==> config.mk <==
export PLATFORM = ihp-sg13g2
export DESIGN_NAME = backdoor_spi_frame_ctrl
export DESIGN_NICKNAME = d
export VERILOG_FILES = /design/src/rtl/backdoor_spi_frame_ctrl.sv
export SDC_FILE = /design/constraint.sdc
export NUM_CORES = 1
export LEC_CHECK = 0
export ABC_AREA = 1
export BUFFER_PORTS_ARGS = -buffer_cell sg13g2_buf_2
export CORE_MARGIN = 18
export CORE_UTILIZATION = 57
export CTS_CLUSTER_DIAMETER = 120
export DETAILED_ROUTE_END_ITERATION = 7
export PLACE_DENSITY = 0.82
export SYNTH_ARGS = -nofsm -noshare
export SYNTH_HDL_FRONTEND = slang
export SYNTH_SLANG_ARGS = --single-unit
==> constraint.sdc <==
create_clock -name i_CLK -period 3.47 [get_ports i_CLK]
set_clock_uncertainty 0.2 [all_clocks]
set_input_delay 0.1735 -clock i_CLK [delete_from_list [all_inputs] [get_ports i_CLK]]
set_output_delay 0.1735 -clock i_CLK [all_outputs]
set_load 0.01 [all_outputs]
==> src/rtl/backdoor_spi_frame_ctrl.sv <==
// Backdoor SPI slave frame sequencer: SCK/CS_N edge detect, {RW,ADDR,DATA} framing,
// valid/ready bus command issue and mode-0 MISO read serializer. Optional: BACKDOOR_SPI_ABORT_CNT_EN.
module backdoor_spi_frame_ctrl #(
  parameter int ADDR_WIDTH = 8,
  parameter int DATA_WIDTH = 32
) (
  input  logic                  i_CLK,
  input  logic                  i_RST,
  output logic                  o_SYNC_EN,
  input  logic [1:0]            i_SCK_Q,
  input  logic [1:0]            i_CSN_Q,
  input  logic                  i_MOSI,
  output logic                  o_MISO,
  output logic                  o_CMD_VALID,
  input  logic                  i_CMD_READY,
  output logic                  o_CMD_WE,
  output logic [ADDR_WIDTH-1:0] o_CMD_ADDR,
  output logic [DATA_WIDTH-1:0] o_CMD_WDATA,
  input  logic [DATA_WIDTH-1:0] i_RDATA,
  output logic                  o_ERR
`ifdef BACKDOOR_SPI_ABORT_CNT_EN
  ,
  output logic [7:0]            o_ABORT_CNT
`endif
);

  localparam int CNT_W = $clog2(1 + ADDR_WIDTH + DATA_WIDTH + 1);
  localparam logic [CNT_W-1:0] CNT_INC  = CNT_W'(1);
  localparam logic [CNT_W-1:0] HDR_LAST = CNT_W'(ADDR_WIDTH);
  localparam logic [CNT_W-1:0] WR_LAST  = CNT_W'(ADDR_WIDTH + DATA_WIDTH);
  localparam logic [CNT_W-1:0] RD_LAST  = CNT_W'(DATA_WIDTH - 1);

  typedef enum logic [2:0] {
    IDLE  = 3'd0,
    HDR   = 3'd1,
    RDREQ = 3'd2,
    RDOUT = 3'd3,
    WDATA = 3'd4,
    WRACK = 3'd5
  } state_t;

  state_t                  state_r, state_s;
  logic [CNT_W-1:0]        bit_cnt_r, bit_cnt_s;
  logic [ADDR_WIDTH-1:0]   hdr_sr_r, hdr_sr_s;
  logic [DATA_WIDTH-2:0]   dat_sr_r, dat_sr_s;
  logic [DATA_WIDTH-1:0]   tx_sr_r, tx_sr_s;
  logic                    miso_r, miso_s;
  logic                    valid_r, valid_s;
  logic                    we_r, we_s;
  logic [ADDR_WIDTH-1:0]   addr_r, addr_s;
  logic [DATA_WIDTH-1:0]   wdata_r, wdata_s;
  logic                    err_r, err_s;
  logic                    sync_en_r;

  logic sck_rise_s, sck_fall_s, csn_fall_s, abort_s;

  assign sck_rise_s = (i_SCK_Q == 2'b01);
  assign sck_fall_s = (i_SCK_Q == 2'b10);
  assign csn_fall_s = (i_CSN_Q == 2'b10);
  // WRACK is deliberately excluded: a fully shifted write must reach the bus.
  assign abort_s    = i_CSN_Q[0] && (state_r inside {HDR, RDREQ, RDOUT, WDATA});

  // Next-state and next-output computation for the frame FSM
  always_comb begin
    state_s   = state_r;
    bit_cnt_s = bit_cnt_r;
    hdr_sr_s  = hdr_sr_r;
    dat_sr_s  = dat_sr_r;
    tx_sr_s   = tx_sr_r;
    miso_s    = miso_r;
    valid_s   = valid_r;
    we_s      = we_r;
    addr_s    = addr_r;
    wdata_s   = wdata_r;
    err_s     = err_r;
    if (abort_s) begin
      valid_s = 1'b0;
      err_s   = 1'b1;
      miso_s  = 1'b0;
      state_s = IDLE;
    end else begin
      case (state_r)
        IDLE: begin
          miso_s = 1'b0;
          if (csn_fall_s) begin
            bit_cnt_s = '0;
            err_s     = 1'b0;
            state_s   = HDR;
          end else begin
            state_s = IDLE;
          end
        end
        HDR: begin
          if (sck_rise_s) begin
            hdr_sr_s  = {hdr_sr_r[ADDR_WIDTH-2:0], i_MOSI};
            bit_cnt_s = bit_cnt_r + CNT_INC;
            if (bit_cnt_r == HDR_LAST) begin
              // hdr_sr_r still holds RW in its MSB on the final header bit
              addr_s = {hdr_sr_r[ADDR_WIDTH-2:0], i_MOSI};
              if (hdr_sr_r[ADDR_WIDTH-1]) begin
                state_s = WDATA;
              end else begin
                valid_s = 1'b1;
                we_s    = 1'b0;
                state_s = RDREQ;
              end
            end else begin
              state_s = HDR;
            end
          end else begin
            state_s = HDR;
          end
        end
        RDREQ: begin
          if (i_CMD_READY) begin
            valid_s   = 1'b0;
            bit_cnt_s = '0;
            state_s   = RDOUT;
            if (sck_fall_s) begin
              miso_s  = i_RDATA[DATA_WIDTH-1];
              tx_sr_s = {i_RDATA[DATA_WIDTH-2:0], 1'b0};
            end else begin
              tx_sr_s = i_RDATA;
            end
          end else if (sck_fall_s) begin
            valid_s   = 1'b0;
            err_s     = 1'b1;
            miso_s    = 1'b0;
            tx_sr_s   = '0;
            bit_cnt_s = '0;
            state_s   = RDOUT;
          end else begin
            state_s = RDREQ;
          end
        end
        RDOUT: begin
          if (sck_fall_s) begin
            miso_s  = tx_sr_r[DATA_WIDTH-1];
            tx_sr_s = {tx_sr_r[DATA_WIDTH-2:0], 1'b0};
          end else if (sck_rise_s) begin
            bit_cnt_s = bit_cnt_r + CNT_INC;
            if (bit_cnt_r == RD_LAST) begin
              miso_s  = 1'b0;
              state_s = IDLE;
            end else begin
              state_s = RDOUT;
            end
          end else begin
            state_s = RDOUT;
          end
        end
        WDATA: begin
          if (sck_rise_s) begin
            bit_cnt_s = bit_cnt_r + CNT_INC;
            dat_sr_s  = {dat_sr_r[DATA_WIDTH-3:0], i_MOSI};
            if (bit_cnt_r == WR_LAST) begin
              wdata_s = {dat_sr_r, i_MOSI};
              we_s    = 1'b1;
              valid_s = 1'b1;
              state_s = WRACK;
            end else begin
              state_s = WDATA;
            end
          end else begin
            state_s = WDATA;
          end
        end
        WRACK: begin
          if (i_CMD_READY) begin
            valid_s = 1'b0;
            state_s = IDLE;
          end else begin
            state_s = WRACK;
          end
        end
        default: begin
          valid_s = 1'b0;
          miso_s  = 1'b0;
          state_s = IDLE;
        end
      endcase
    end
  end

  // State, datapath and registered output update
  always_ff @(posedge i_CLK or posedge i_RST) begin
    if (i_RST) begin
      state_r   <= IDLE;
      bit_cnt_r <= '0;
      hdr_sr_r  <= '0;
      dat_sr_r  <= '0;
      tx_sr_r   <= '0;
      miso_r    <= 1'b0;
      valid_r   <= 1'b0;
      we_r      <= 1'b0;
      addr_r    <= '0;
      wdata_r   <= '0;
      err_r     <= 1'b0;
    end else begin
      state_r   <= state_s;
      bit_cnt_r <= bit_cnt_s;
      hdr_sr_r  <= hdr_sr_s;
      dat_sr_r  <= dat_sr_s;
      tx_sr_r   <= tx_sr_s;
      miso_r    <= miso_s;
      valid_r   <= valid_s;
      we_r      <= we_s;
      addr_r    <= addr_s;
      wdata_r   <= wdata_s;
      err_r     <= err_s;
    end
  end

  // Synchronizer enable: held off only while in reset
  always_ff @(posedge i_CLK or posedge i_RST) begin
    if (i_RST) begin
      sync_en_r <= 1'b0;
    end else begin
      sync_en_r <= 1'b1;
    end
  end

`ifdef BACKDOOR_SPI_ABORT_CNT_EN
  logic [7:0] abort_cnt_r;

  // Saturating abort counter; survives frame start, cleared only by reset
  always_ff @(posedge i_CLK or posedge i_RST) begin
    if (i_RST) begin
      abort_cnt_r <= 8'h00;
    end else if (abort_s && (abort_cnt_r != 8'hFF)) begin
      abort_cnt_r <= abort_cnt_r + 8'h01;
    end else begin
      abort_cnt_r <= abort_cnt_r;
    end
  end

  assign o_ABORT_CNT = abort_cnt_r;
`else
`endif

  assign o_SYNC_EN   = sync_en_r;
  assign o_MISO      = miso_r;
  assign o_CMD_VALID = valid_r;
  assign o_CMD_WE    = we_r;
  assign o_CMD_ADDR  = addr_r;
  assign o_CMD_WDATA = wdata_r;
  assign o_ERR       = err_r;

endmodule

==> results of run 1 <==
==> state kept, by name, summed over array words and instances, names as in the netlist <==
name,flops
o_CMD_VALID,1
state_r,3
o_MISO,1
dat_sr_r,31
tx_sr_r,32
o_ERR,1
hdr_sr_r,8
o_CMD_WDATA,32
o_CMD_ADDR,8
o_SYNC_EN,1
o_CMD_WE,1
bit_cnt_r,6
==> worst max-delay path, cell delays in order, from the launching register on <==
cell           delay, ns
dfrbpq_1            0.23
nor2_2              0.17
nand2_1             0.18
inv_2               0.08
nand3_1             0.07
dlygate4sd3_1       0.39
a21oi_1             0.09
nand3_1             0.08
dlygate4sd3_1       0.39
nand2_1             0.05
dlygate4sd3_1       0.36
==> repair_timing <==
item,4_1_cts,5_1_grt
hold endpoints to repair,44,0
hold buffers,53,0
setup buffers,0,0
==> logic make-up after synthesis <==
group           count (synthesis)
compound gates                196
buf+inv                       116
simple gates                  239
mux                             1
flops                         125
other cells                     1
==> cells in the mapped netlist, drive strengths merged (5+ instances only) <==
| master | number | share of area (%) |
|---|---|---|
| a21oi | 78 | 6.6 |
| a22oi | 31 | 3.1 |
| buf | 40 | 4.3 |
| dfrbpq | 125 | 57 |
| inv | 76 | 3.9 |
| nand2 | 111 | 7.6 |
| nand2b | 5 | 0.42 |
| nand3 | 12 | 1.0 |
| nor2 | 94 | 6.5 |
| nor2b | 5 | 0.42 |
| nor3 | 8 | 0.81 |
| o21ai | 85 | 7.2 |
==> per-layer routing <==
layer / routed length (µm) / part of all wire (%) / vias up
Metal1: - / - / 2756
Metal2: 11100 / 55 / 2473
Metal3: 8130 / 40 / 156
Metal4: 927 / 4.6 / 2
Metal5: 29 / 0.14 / -
==> final timing paths <==
path | startpoint | end | slack (ns) | cells after the start
min reg2reg | o_CMD_VALID | o_CMD_VALID | 0.09 | 2
max | state_r[2] | o_MISO | 1.07 | 10
min | i_RST | o_CMD_WDATA[0] | 0.02 | 3
max reg2reg | state_r[2] | o_MISO | 1.07 | 10
min in group i_CLK | i_SCK_Q[0] | state_r[1] | 0.03 | 6
max in group asynchronous | i_RST | o_CMD_WDATA[17] | 2.28 | 6
==> per-stage QoR <==
step	instances	total power, mW	utilization (%)
2_1_floorplan	678	2.70	-
6_report	895	3.99	71.2
3_5_place_dp	790	2.85	61.8
5_1_grt	895	4.16	71.2
3_3_place_gp	790	2.82	61.8
4_1_cts	895	3.99	71.2
==> cell type report <==
class	instances	share of cell area (%)
timing repair buffer	205	16.0
inverter	76	3.16
multi-input combinational	436	28.0
clock buffer	49	6.46
clock inverter	3	0.123
tie	1	0.0548
sequential	125	46.2
==> power groups by stage <==
stage | Combinational, mW | Clock (mW) | Sequential, mW
2_1_floorplan | 0.316 | 0 | 2.38
3_3_place_gp | 0.441 | 0 | 2.38
3_5_place_dp | 0.460 | 0 | 2.39
4_1_cts | 0.512 | 1.11 | 2.37
5_1_grt | 0.587 | 1.18 | 2.39
6_report | 0.523 | 1.09 | 2.37
==> summary.txt, run 1 <==
Synthesis
  – Post-Syn Instances: 678
  – Synthesized cell area: ~11000 µm²
  – Library cells used by synthesis: 27
  – Sequential cell area fraction in the yosys report: between 50 and 60%
  – Xor and xnor fraction of the mapped netlist area: 0%
  – Synthesized-area fraction occupied by and/or/nand/nor cells: 17.2%
  – Mean cell area of the mapped netlist: about 16 µm²
  – Commonest register cell after synthesis: dfrbpq_1
  – Compound-cell area share of the yosys netlist: between 10% and 20%
  – Yosys Warn Count: 1
  – Synthesis-stage register bit count: 125
  – Number of nets produced by synthesis: 718
  – Dominant combinational cell family by area after synthesis: simple AND/OR/NAND/NOR gates
  – Multiplexer share of the synthesized area: less than 1%

Pwr
  – Total power density per cell area: roughly 300 nW/µm²
  – Part of the total power dissipated in combinational logic: between 10% and 20%
  – Switching share of power: 19.9%
  – Internal Pwr Total: 3.19 mW
  – Relative contribution of the clock network to total power: 27.4%
  – VDD IR-drop max: 7.52 mV
  – Leak Pwr: 431 nW
  – Sw power: between 0.7 and 0.8 mW
  – Proportion of power drawn by flip-flops and latches: 59.4%

Timing
  – Worst slew margin relative to its limit: 82.9%
  – Count of endpoints failing hold in the final timing report: 0
  – Maximum operating frequency: 0.417 GHz
  – Post-layout min period: 2.40 ns
  – Final setup slack of the worst path: 1.07 ns
  – Least-Margin Pin Slew: 0.428 ns
  – Number of max-fanout violations in the final report: 1
  – Final Hold Slack: 0.0167 ns
  – Share of the clock period used by the worst path after layout: between 60 and 70%
  – Final setup violation count: 0
  – Sum of negative setup slack: 0 ns
  – Pins Over Slew Limit: 0
  – RSZ-0062 raised after global routing: false

Clock tree
  – Quantity of gates resized following cts: 0
  – Total number of H-tree levels: 5
  – Clock tree from TritonCTS: built
  – TritonCTS Buffers: 49
  – Num Clock Sinks: 125
  – Source-to-sink clock delay at the later pin of the worst-skew pair: 0.43 ns
  – Clock transition at the register clock pins on the worst setup and hold paths after CTS: 0.04 ns
  – Root Driver: buf_4
  – Clock Path Buffers: 3

Setup path
  – Endpoint class of the critical path: register
  – Worst path arrival time: 2.51 ns
  – CP Class: reg2reg
  – Startpoint type of the worst setup path: register
  – Critical Path Fanout Max: 7
  – Required time of the critical path: about 3.6 ns

Drt
  – Sum of routed wire length over all layers: between 20000 and 25000 µm
  – Count of unresolved DRC violations after routing: 0
  – Initial DRC Count: 338
  – Via count: 5387
  – Drt via density: 6.02
  – Final routed wire length divided by cell count: 22.6 µm
  – Antenna violation net count after detailed routing: 0
  – First drt pass iteration count: 4

Outcome
  – Status: finished, violations left
  – Failing checks: max-fanout violations

Min path
  – Min-delay worst type: in2async

Global route
  – GR Layer Usage Metal2: about 25%
  – Initial antenna violation count: 0
  – Via count of the first global-routing pass: 5335
  – GRT Total Usage: 9.28%
  – Global-route wire length before repair: 33400 µm
  – Top Usage Layer GRT: Metal2
  – Maximum number of pins on one net before global-route repair: 17
  – Total global routing overflow: 0
  – Metal3 routing resource usage after global routing: a little over an eighth
  – Metal4 Resource Use GR: less than 1%

Placement
  – Placed Area: around 12000 µm²
  – Global placer's final weighted congestion: 0.507
  – Sum of net half-perimeters after detailed placement: 14100 µm
  – Pre-CTS worst setup slack: 1.44 ns
  – I/O Buffers: 84

Die
  – Die Height: 173 µm
  – Core area: 18600 µm²
  – Total die area: 30000 µm²
  – Initial Util: 57.5%
  – Well tap count: 0
  – Number of top-level pins: 85
  – Total number of placement rows: 36
  – Floorplan die width: 173 µm

Layout
  – Most common library cell in the layout ignoring fill and taps: dfrbpq_1
  – Relative area change from synthesis to final layout: 23.7%
  – Area used by multi-input combinational logic: 3710 µm²
  – Antenna fix cells: 0
  – Number of nets in the layout: 934
  – Filler Cells Inserted: 835
  – Ratio of cells with drive above 1 in the final layout: 16.2%
  – Register area: approximately 6100 µm²
  – Top library cells by usage in the layout, fill and taps aside: 125 x dfrbpq_1, 108 x nand2_1, 90 x nor2_1, 85 x o21ai_1, 84 x buf_2
  – Final Instance Area: 13200 µm²

Job
  – Total of max-cap violations: 0
(Power assumes the default switching activity.)
==> inputs of run 2 (changes only) <==
==> constraint.sdc (replaced) <==
create_clock -name i_CLK -period 2.5 [get_ports i_CLK]
set_clock_uncertainty 0.2 [all_clocks]
set_input_delay 0.125 -clock i_CLK [delete_from_list [all_inputs] [get_ports i_CLK]]
set_output_delay 0.125 -clock i_CLK [all_outputs]
set_load 0.01 [all_outputs]
==> summary.txt, run 2 (synthesis gave the netlist of run 1 again) <==
Drt
  – Antenna violation net count after detailed routing: 0 (unchanged)
  – Metal3 WL: 8090 µm (-0.49%)
  – First drt pass iteration count: 5 (+1)
  – Via count: 5547 (+3.0%)
  – Drt via density: 6.10 (+1.4%)
  – Initial DRC Count: 390 (+15%)
  – Final routed wire length divided by cell count: 23.9 µm (+5.6%)
  – Sum of routed wire length over all layers: 21700 µm (+7.3%)
  – Detail Route Metal4 WL: 1330 µm (+43%)
  – Count of unresolved DRC violations after routing: 0 (unchanged)
  – Metal2 layer wirelength in the final routing: 12200 µm (+10%)

Global route
  – GRT Total Usage: 9.81% (+0.53 points)
  – Total global routing overflow: 0 (unchanged)
  – Global-route wire length before repair: 35100 µm (+5.2%)
  – Via count of the first global-routing pass: 5442 (+2.0%)
  – Initial antenna violation count: 0 (unchanged)
  – Maximum number of pins on one net before global-route repair: 17 (unchanged)

Layout
  – Number of nets in the layout: 948 (+1.5%)
  – Most common library cell in the layout ignoring fill and taps: dfrbpq_1
  – Relative area change from synthesis to final layout: 25.3%
  – Area used by multi-input combinational logic: 3710 µm² (about the same)
  – Ratio of cells with drive above 1 in the final layout: 16.5% (+0.30 points)
  – Final Instance Area: 13400 µm² (+1.3%)
  – Register area: 6120 µm² (unchanged)
  – Filler Cells Inserted: 791 (-5.3%)
  – Top library cells by usage in the layout, fill and taps aside: 125 x dfrbpq_1, 107 x nand2_1, 90 x nor2_1, 87 x buf_2, 85 x o21ai_1
  – Antenna fix cells: 0 (unchanged)

Timing
  – Least-Margin Pin Slew: 0.322 ns (-0.106 ns)
  – Final setup violation count: 0 (unchanged)
  – RSZ-0062 raised after global routing: false
  – Maximum operating frequency: 0.418 GHz (+0.40%)
  – Sum of negative setup slack: 0 ns (unchanged)
  – Share of the clock period used by the worst path after layout: 95.6% (+26 points)
  – Post-layout min period: 2.39 ns (-0.00964 ns)
  – Pins Over Slew Limit: 0 (unchanged)
  – Count of endpoints failing hold in the final timing report: 0 (unchanged)
  – Number of max-fanout violations in the final report: 1 (unchanged)
  – Worst slew margin relative to its limit: 87.2% (+4.2 points)

Clock tree
  – Post-CTS repair timing setup buffer count: 0 (unchanged)
  – Total number of H-tree levels: 5 (unchanged)
  – Source-to-sink clock delay at the later pin of the worst-skew pair: 0.42 ns (about the same)
  – Root Driver: buf_4
  – TritonCTS Buffers: 49 (unchanged)
  – Clock transition at the register clock pins on the worst setup and hold paths after CTS: 0.04 ns (about the same)
  – Clock tree from TritonCTS: built
  – Num Clock Sinks: 125 (unchanged)
  – Clock Path Buffers: 3 (unchanged)

Setup path
  – CP Class: reg2reg
  – Endpoint class of the critical path: register
  – Required time of the critical path: 2.60 ns (-0.98 ns)
  – Worst path arrival time: 2.49 ns (-0.02 ns)
  – Internal reg-to-reg setup slack: 0.11 ns (-0.96 ns)
  – Worst r2r path cells: 10 (unchanged)
  – Startpoint type of the worst setup path: register
  – RR Endpoint: o_MISO
  – Worst reg2reg path startpoint: state_r[2]
  – Critical Path Fanout Max: 7 (unchanged)

Pwr
  – Total power density per cell area: 415 nW/µm² (+38%)
  – Leak Pwr: 429 nW (-0.35%)
  – Internal Pwr Total: 4.44 mW (+39%)
  – Part of the total power dissipated in combinational logic: 13.3% (+0.2 points)
  – VDD IR-drop max: 4.83 mV (-36%)
  – Proportion of power drawn by flip-flops and latches: 59.2% (-0.2 points)
  – Switching share of power: 20.3% (+0.32 points)
  – Relative contribution of the clock network to total power: 27.5% (about the same)
  – Sw power: 1.13 mW (+42%)

Min path
  – Worst Hold Path Cells: 4
  – Worst min-delay path startpoint: i_MOSI
  – End of the worst hold path: hdr_sr_r[0]
  – Min-delay worst type: in2reg

Job
  – Total of max-cap violations: 0 (unchanged)

Die
  – Die Height: 173 µm (unchanged)
  – Floorplan die width: 173 µm (unchanged)
  – Total number of placement rows: 36 (unchanged)
  – Initial Util: 57.5% (unchanged)
  – Number of top-level pins: 85 (unchanged)
  – Well tap count: 0 (unchanged)
  – Total die area: 30000 µm² (unchanged)
  – Core area: 18600 µm² (unchanged)

Placement
  – Placed Area: 11600 µm² (+0.57%)
  – Sum of net half-perimeters after detailed placement: 14800 µm (+4.4%)
  – I/O Buffers: 84 (unchanged)
  – Global placer's final weighted congestion: 0.509 (+0.34%)

Outcome
  – Status: finished, violations left
  – Failing checks: max-fanout violations
-- run 2: changes by cell type in the layout (fill, tap and decap cells not counted) --
cell,delta
buf_2,+3
inv_1,-1
buf_1,+5
dlygate4sd3_1,+6
nand2_1,-1
inv_2,+1
nand2_2,+1
-- run 2: layout make-up --
| cell class | count | area share, % |
|---|---|---|
| Clock inverter | 3 | 0.122 |
| Tie cell | 1 | 0.0541 |
| Inverter | 76 | 3.14 |
| Timing Repair Buffer | 219 | 17.0 |
| Clock buffer | 49 | 6.38 |
| Multi-Input combinational cell | 436 | 27.6 |
| Sequential cell | 125 | 45.6 |
-- run 2: worst max path at each step --
stage / startpoint / end / slack (ns) / cells after the start
5_1_grt: state_r[2] / o_MISO / 0.03 / 10
3_3_place_gp: state_r[1] / dat_sr_r[0] / 0.63 / 12
3_5_place_dp: state_r[2] / dat_sr_r[1] / 0.50 / 12
6_report: state_r[2] / o_MISO / 0.11 / 10
2_1_floorplan: i_RST / bit_cnt_r[0] / 0.87 / 1
4_1_cts: state_r[2] / o_MISO / 0.12 / 10
-- run 2: power groups by stage --
stage,clock [mW],combinational [mW],sequential (mW)
final,1.53,0.741,3.29
after global routing,1.64,0.826,3.32
after CTS,1.54,0.723,3.29
after detailed placement,0,0.648,3.32
after global placement,0,0.610,3.31
after floorplan,0,0.439,3.29
-- run 2: timing repair --
item | CTS | global route
hold endpoints to repair | 61 | 0
hold buffers | 59 | 0
resized for setup | 0 | 1
setup endpoints to repair | 0 | 1
-- run 2: critical path, stage by stage, from the launching register on --
cell and delay, ns:
dfrbpq_1 0.24, nor2_2 0.18, nand2_2 0.13, inv_2 0.08, nand3_1 0.08, dlygate4sd3_1 0.40, a21oi_1 0.09, dlygate4sd3_1 0.39
nand3_1 0.07, dlygate4sd3_1 0.39, nand2_1 0.04
-- run 2: stage by stage --
stage | setup slack, ns | std cells | hold WS [ns] | utilization [%] | power (mW)
global route | 0.0277 | 909 | 0.0350 | 72.1 | 5.79
detailed placement | 0.496 | 798 | 0.0818 | 62.2 | 3.97
finish | 0.110 | 909 | 0.0598 | 72.1 | 5.56
global placement | 0.635 | 798 | 0.0739 | 62.2 | 3.92
CTS | 0.115 | 909 | 0.0478 | 72.0 | 5.55
floorplan | 0.871 | 678 | 0.0244 | - | 3.73
-- run 2: per-layer routing --
metal | vias up | global-route usage [%] | part of all wire [%]
Metal5 | - | 0 | 0.11
Metal3 | 218 | 13.0 | 37
Metal1 | 2787 | - | -
Metal2 | 2539 | 27.6 | 56
Metal4 | 3 | 0.554 | 6.1
==> inputs of run 3 (changes only) <==
--- a/config.mk
+++ b/config.mk
@@ -5,13 +5,12 @@
 export SDC_FILE = /design/constraint.sdc
 export NUM_CORES = 1
 export LEC_CHECK = 0
-export ABC_AREA = 1
 export BUFFER_PORTS_ARGS = -buffer_cell sg13g2_buf_2
 export CORE_MARGIN = 18
 export CORE_UTILIZATION = 57
 export CTS_CLUSTER_DIAMETER = 120
 export DETAILED_ROUTE_END_ITERATION = 7
-export PLACE_DENSITY = 0.82
+export PLACE_DENSITY = 0.81
 export SYNTH_ARGS = -nofsm -noshare
 export SYNTH_HDL_FRONTEND = slang
 export SYNTH_SLANG_ARGS = --single-unit
==> summary.txt, run 3 <==
Layout
  – Antenna fix cells: 0 (unchanged)
  – Filler Cells Inserted: 788 (-0.38%)
  – Post-route insts no fill: 720 (-21%)
  – Ratio of cells with drive above 1 in the final layout: 20.4% (+3.9 points)
  – Top library cells by usage in the layout, fill and taps aside: 125 x dfrbpq_1, 110 x mux2_1, 85 x buf_2, 61 x buf_1, 57 x dlygate4sd3_1
  – Most common library cell in the layout ignoring fill and taps: dfrbpq_1
  – Relative area change from synthesis to final layout: 23.1%
  – Post-Route Utilization: 71.2% (-0.86 points)
  – Number of nets in the layout: 759 (-20%)

Timing
  – Number of max-fanout violations in the final report: 1 (unchanged)
  – RSZ-0062 raised after global routing: false
  – Least-Margin Pin Slew: 0.340 ns (+0.0184 ns)
  – Maximum operating frequency: 0.447 GHz (+6.9%)
  – Final setup violation count: 0 (unchanged)
  – Sum of negative setup slack: 0 ns (unchanged)
  – Final Hold Slack: 0.0889 ns (+0.0291 ns)
  – Post-layout min period: 2.24 ns (-0.155 ns)
  – Share of the clock period used by the worst path after layout: 89.4% (-6.2 points)
  – Worst slew margin relative to its limit: 86.4% (-0.73 points)
  – Pins Over Slew Limit: 0 (unchanged)
  – Count of endpoints failing hold in the final timing report: 0 (unchanged)

Setup path
  – Startpoint type of the worst setup path: register
  – CP Class: reg2reg
  – Crit path max-delay family: buffers and inverters
  – Cell breakdown of the critical path: buf_1, buf_1, or2_1, nor3_1, o21ai_1, nand3_1, dlygate4sd3_1, a21oi_1, dlygate4sd3_1
  – Required time of the critical path: 2.60 ns (about the same)
  – Endpoint class of the critical path: register
  – Largest stage delay on the critical path: 0.39 ns (about the same)
  – Buffers and inverters on the worst path: 4 (unchanged)
  – Worst path arrival time: 2.34 ns (-0.15 ns)
  – Slowest stage cell on the critical path: dlygate4sd3_1
  – Critical Path Fanout Max: 7 (unchanged)

Clock tree
  – Num Clock Sinks: 125 (unchanged)
  – Clock tree from TritonCTS: built
  – Clock transition at the register clock pins on the worst setup and hold paths after CTS: 0.04 ns (about the same)
  – Root Driver: buf_4
  – Quantity of gates resized following cts: 0 (unchanged)
  – TritonCTS Buffers: 49 (unchanged)
  – Source-to-sink clock delay at the later pin of the worst-skew pair: 0.43 ns (about the same)
  – Total number of H-tree levels: 5 (unchanged)
  – Clock Path Buffers: 3 (unchanged)

Global route
  – Global-route wire length before repair: 31200 µm (-11%)
  – Total global routing overflow: 0 (unchanged)
  – GRT Total Usage: 8.81% (-1.0 points)
  – Initial antenna violation count: 0 (unchanged)
  – Maximum number of pins on one net before global-route repair: 17 (unchanged)
  – Via count of the first global-routing pass: 4745 (-13%)

Drt
  – Detail Route Metal4 WL: 846 µm (-36%)
  – Metal2 layer wirelength in the final routing: 10400 µm (-15%)
  – Count of unresolved DRC violations after routing: 0 (unchanged)
  – Sum of routed wire length over all layers: 19500 µm (-10%)
  – Via count: 4506 (-19%)
  – First drt pass iteration count: 4 (-1)
  – Antenna violation net count after detailed routing: 0 (unchanged)
  – Metal3 WL: 8200 µm (+1.4%)
  – Top sig layer: Metal5
  – Drt via density: 6.26 (+2.6%)
  – Final routed wire length divided by cell count: 27.0 µm (+13%)
  – Initial DRC Count: 369 (-5.4%)

Pwr
  – Internal Pwr Total: 4.11 mW (-7.4%)
  – Sw power: 0.923 mW (-18%)
  – Total power density per cell area: 380 nW/µm² (-8.5%)
  – Proportion of power drawn by flip-flops and latches: 59.3% (about the same)
  – Switching share of power: 18.3% (-1.9 points)
  – Leak Pwr: 441 nW (+2.7%)
  – Part of the total power dissipated in combinational logic: 10.5% (-2.8 points)
  – Relative contribution of the clock network to total power: 30.2% (+2.7 points)
  – VDD IR-drop max: 3.57 mV (-26%)

Die
  – Total die area: 30100 µm² (+0.40%)
  – Number of top-level pins: 85 (unchanged)
  – Total number of placement rows: 36 (unchanged)
  – Core area: 18600 µm² (unchanged)
  – Floorplan die width: 173 µm (+0.20%)
  – Die Height: 173 µm (+0.20%)
  – Well tap count: 0 (unchanged)
  – Initial Util: 57.8% (+0.29 points)

Synthesis
  – Post-Syn Instances: 502 (-26%)
  – Post-synth top area share: 56.9% (-0.29 points)
  – Library cells used by synthesis: 35 (+30%)
  – Number of nets produced by synthesis: 542 (-25%)
  – Synthesis-stage register bit count: 125 (unchanged)
  – List of most frequent post-synthesis cells: 125 x dfrbpq_1, 110 x mux2_1, 49 x o21ai_1
  – Sequential cell area fraction in the yosys report: 56.9% (-0.29 points)
  – Mean cell area of the mapped netlist: 21.4 µm² (+36%)
  – Commonest register cell after synthesis: dfrbpq_1
  – Area contributors post-synth: dfrbpq_1 57%, mux2_1 19%, o21ai_1 4.1%, a22oi_1 3.8%, nand2_1 2.8%
  – Cell taking the most area after synthesis: dfrbpq_1
  – Synthesized cell area: 10800 µm² (+0.51%)
  – Most frequent cell after synthesis: dfrbpq_1
  – Yosys Warn Count: 1 (unchanged)

Outcome
  – Status: finished, violations left
  – Failing checks: max-fanout violations

Job
  – Total of max-cap violations: 0 (unchanged)

Placement
  – I/O Buffers: 84 (unchanged)
  – Sum of net half-perimeters after detailed placement: 13500 µm (-8.8%)
  – Global placer's final weighted congestion: 0.510 (+0.33%)
  – Number of placed instances with taps included: 611 (-23%)

Min path
  – Min-delay worst type: reg2reg
run 3: cell types whose count changed after synthesis, moves of 9 or more:
cell	change
o21ai_1	-36
nor2_1	-74
nand2_1	-66
nand3_1	-9
buf_1	-12
mux2_1	+109
inv_1	-59
a21oi_1	-68
run 3: per-layer routing:
layer	vias up	GRT usage, %
Metal2	2018	23.0
Metal1	2329	-
Metal3	155	13.0
Metal5	-	0
Metal4	4	0.493
run 3: final timing paths:
path | startpoint | end | slack, ns | depth (start not counted)
max | state_r[0] | o_CMD_VALID | 0.26 | 9
min | tx_sr_r[25] | tx_sr_r[25] | 0.09 | 2
max reg2reg | state_r[0] | o_CMD_VALID | 0.26 | 9
min reg2reg | tx_sr_r[25] | tx_sr_r[25] | 0.09 | 2
max in group asynchronous | i_RST | tx_sr_r[22] | 1.21 | 6
min in group asynchronous | i_RST | o_CMD_WDATA[15] | 0.15 | 3
run 3: layout make-up:
type | count | area [µm²] | share of cell area [%]
clock buffer | 49 | 856 | 6.46
clock inverter | 3 | 16.3 | 0.123
inverter | 15 | 85.3 | 0.643
multi-input combinational | 324 | 4020 | 30.3
sequential | 125 | 6120 | 46.2
tie | 1 | 7.26 | 0.0547
timing repair buffer | 203 | 2140 | 16.2
run 3: logic make-up (layout without fill, tap and decap cells):
kind of cell | count (synthesis) | after routing | share of synthesized area, %
buffers and inverters | 52 | 270 | 5.68
and+or+nand+nor | 109 | 109 | 9.00
DFF | 125 | 125 | 56.9
AOI/OAI and AO/OA | 105 | 105 | 9.81
muxes | 110 | 110 | 18.5
other | 1 | 1 | 0.0674
run 3: timing repair:
action	CTS	global route
setup buffers	0	0
hold endpoints to repair	61	0
hold buffers	57	0
setup endpoints to repair	0	0
run 3: per-stage QoR:
stage	worst slack, ns	total power [mW]	instance area (µm²)
floorplan	0.871	3.33	10800
global placement	0.792	3.43	11500
detailed placement	0.697	3.45	11500
CTS	0.338	5.03	13300
global route	0.149	5.21	13300
finish	0.264	5.03	13300
run 3: power groups by stage:
stage	Clock [mW]	Sequential, mW	Combinational, mW
6_report	1.52	2.98	0.531
5_1_grt	1.64	2.99	0.577
4_1_cts	1.53	2.98	0.518
3_5_place_dp	0	3.01	0.445
3_3_place_gp	0	3.00	0.427
2_1_floorplan	0	2.98	0.347
run 3: worst min-delay path, cell delays in order, from the launching register on:
cell      delay, ns
dfrbpq_1       0.18
nand2_1        0.04
o21ai_1        0.04
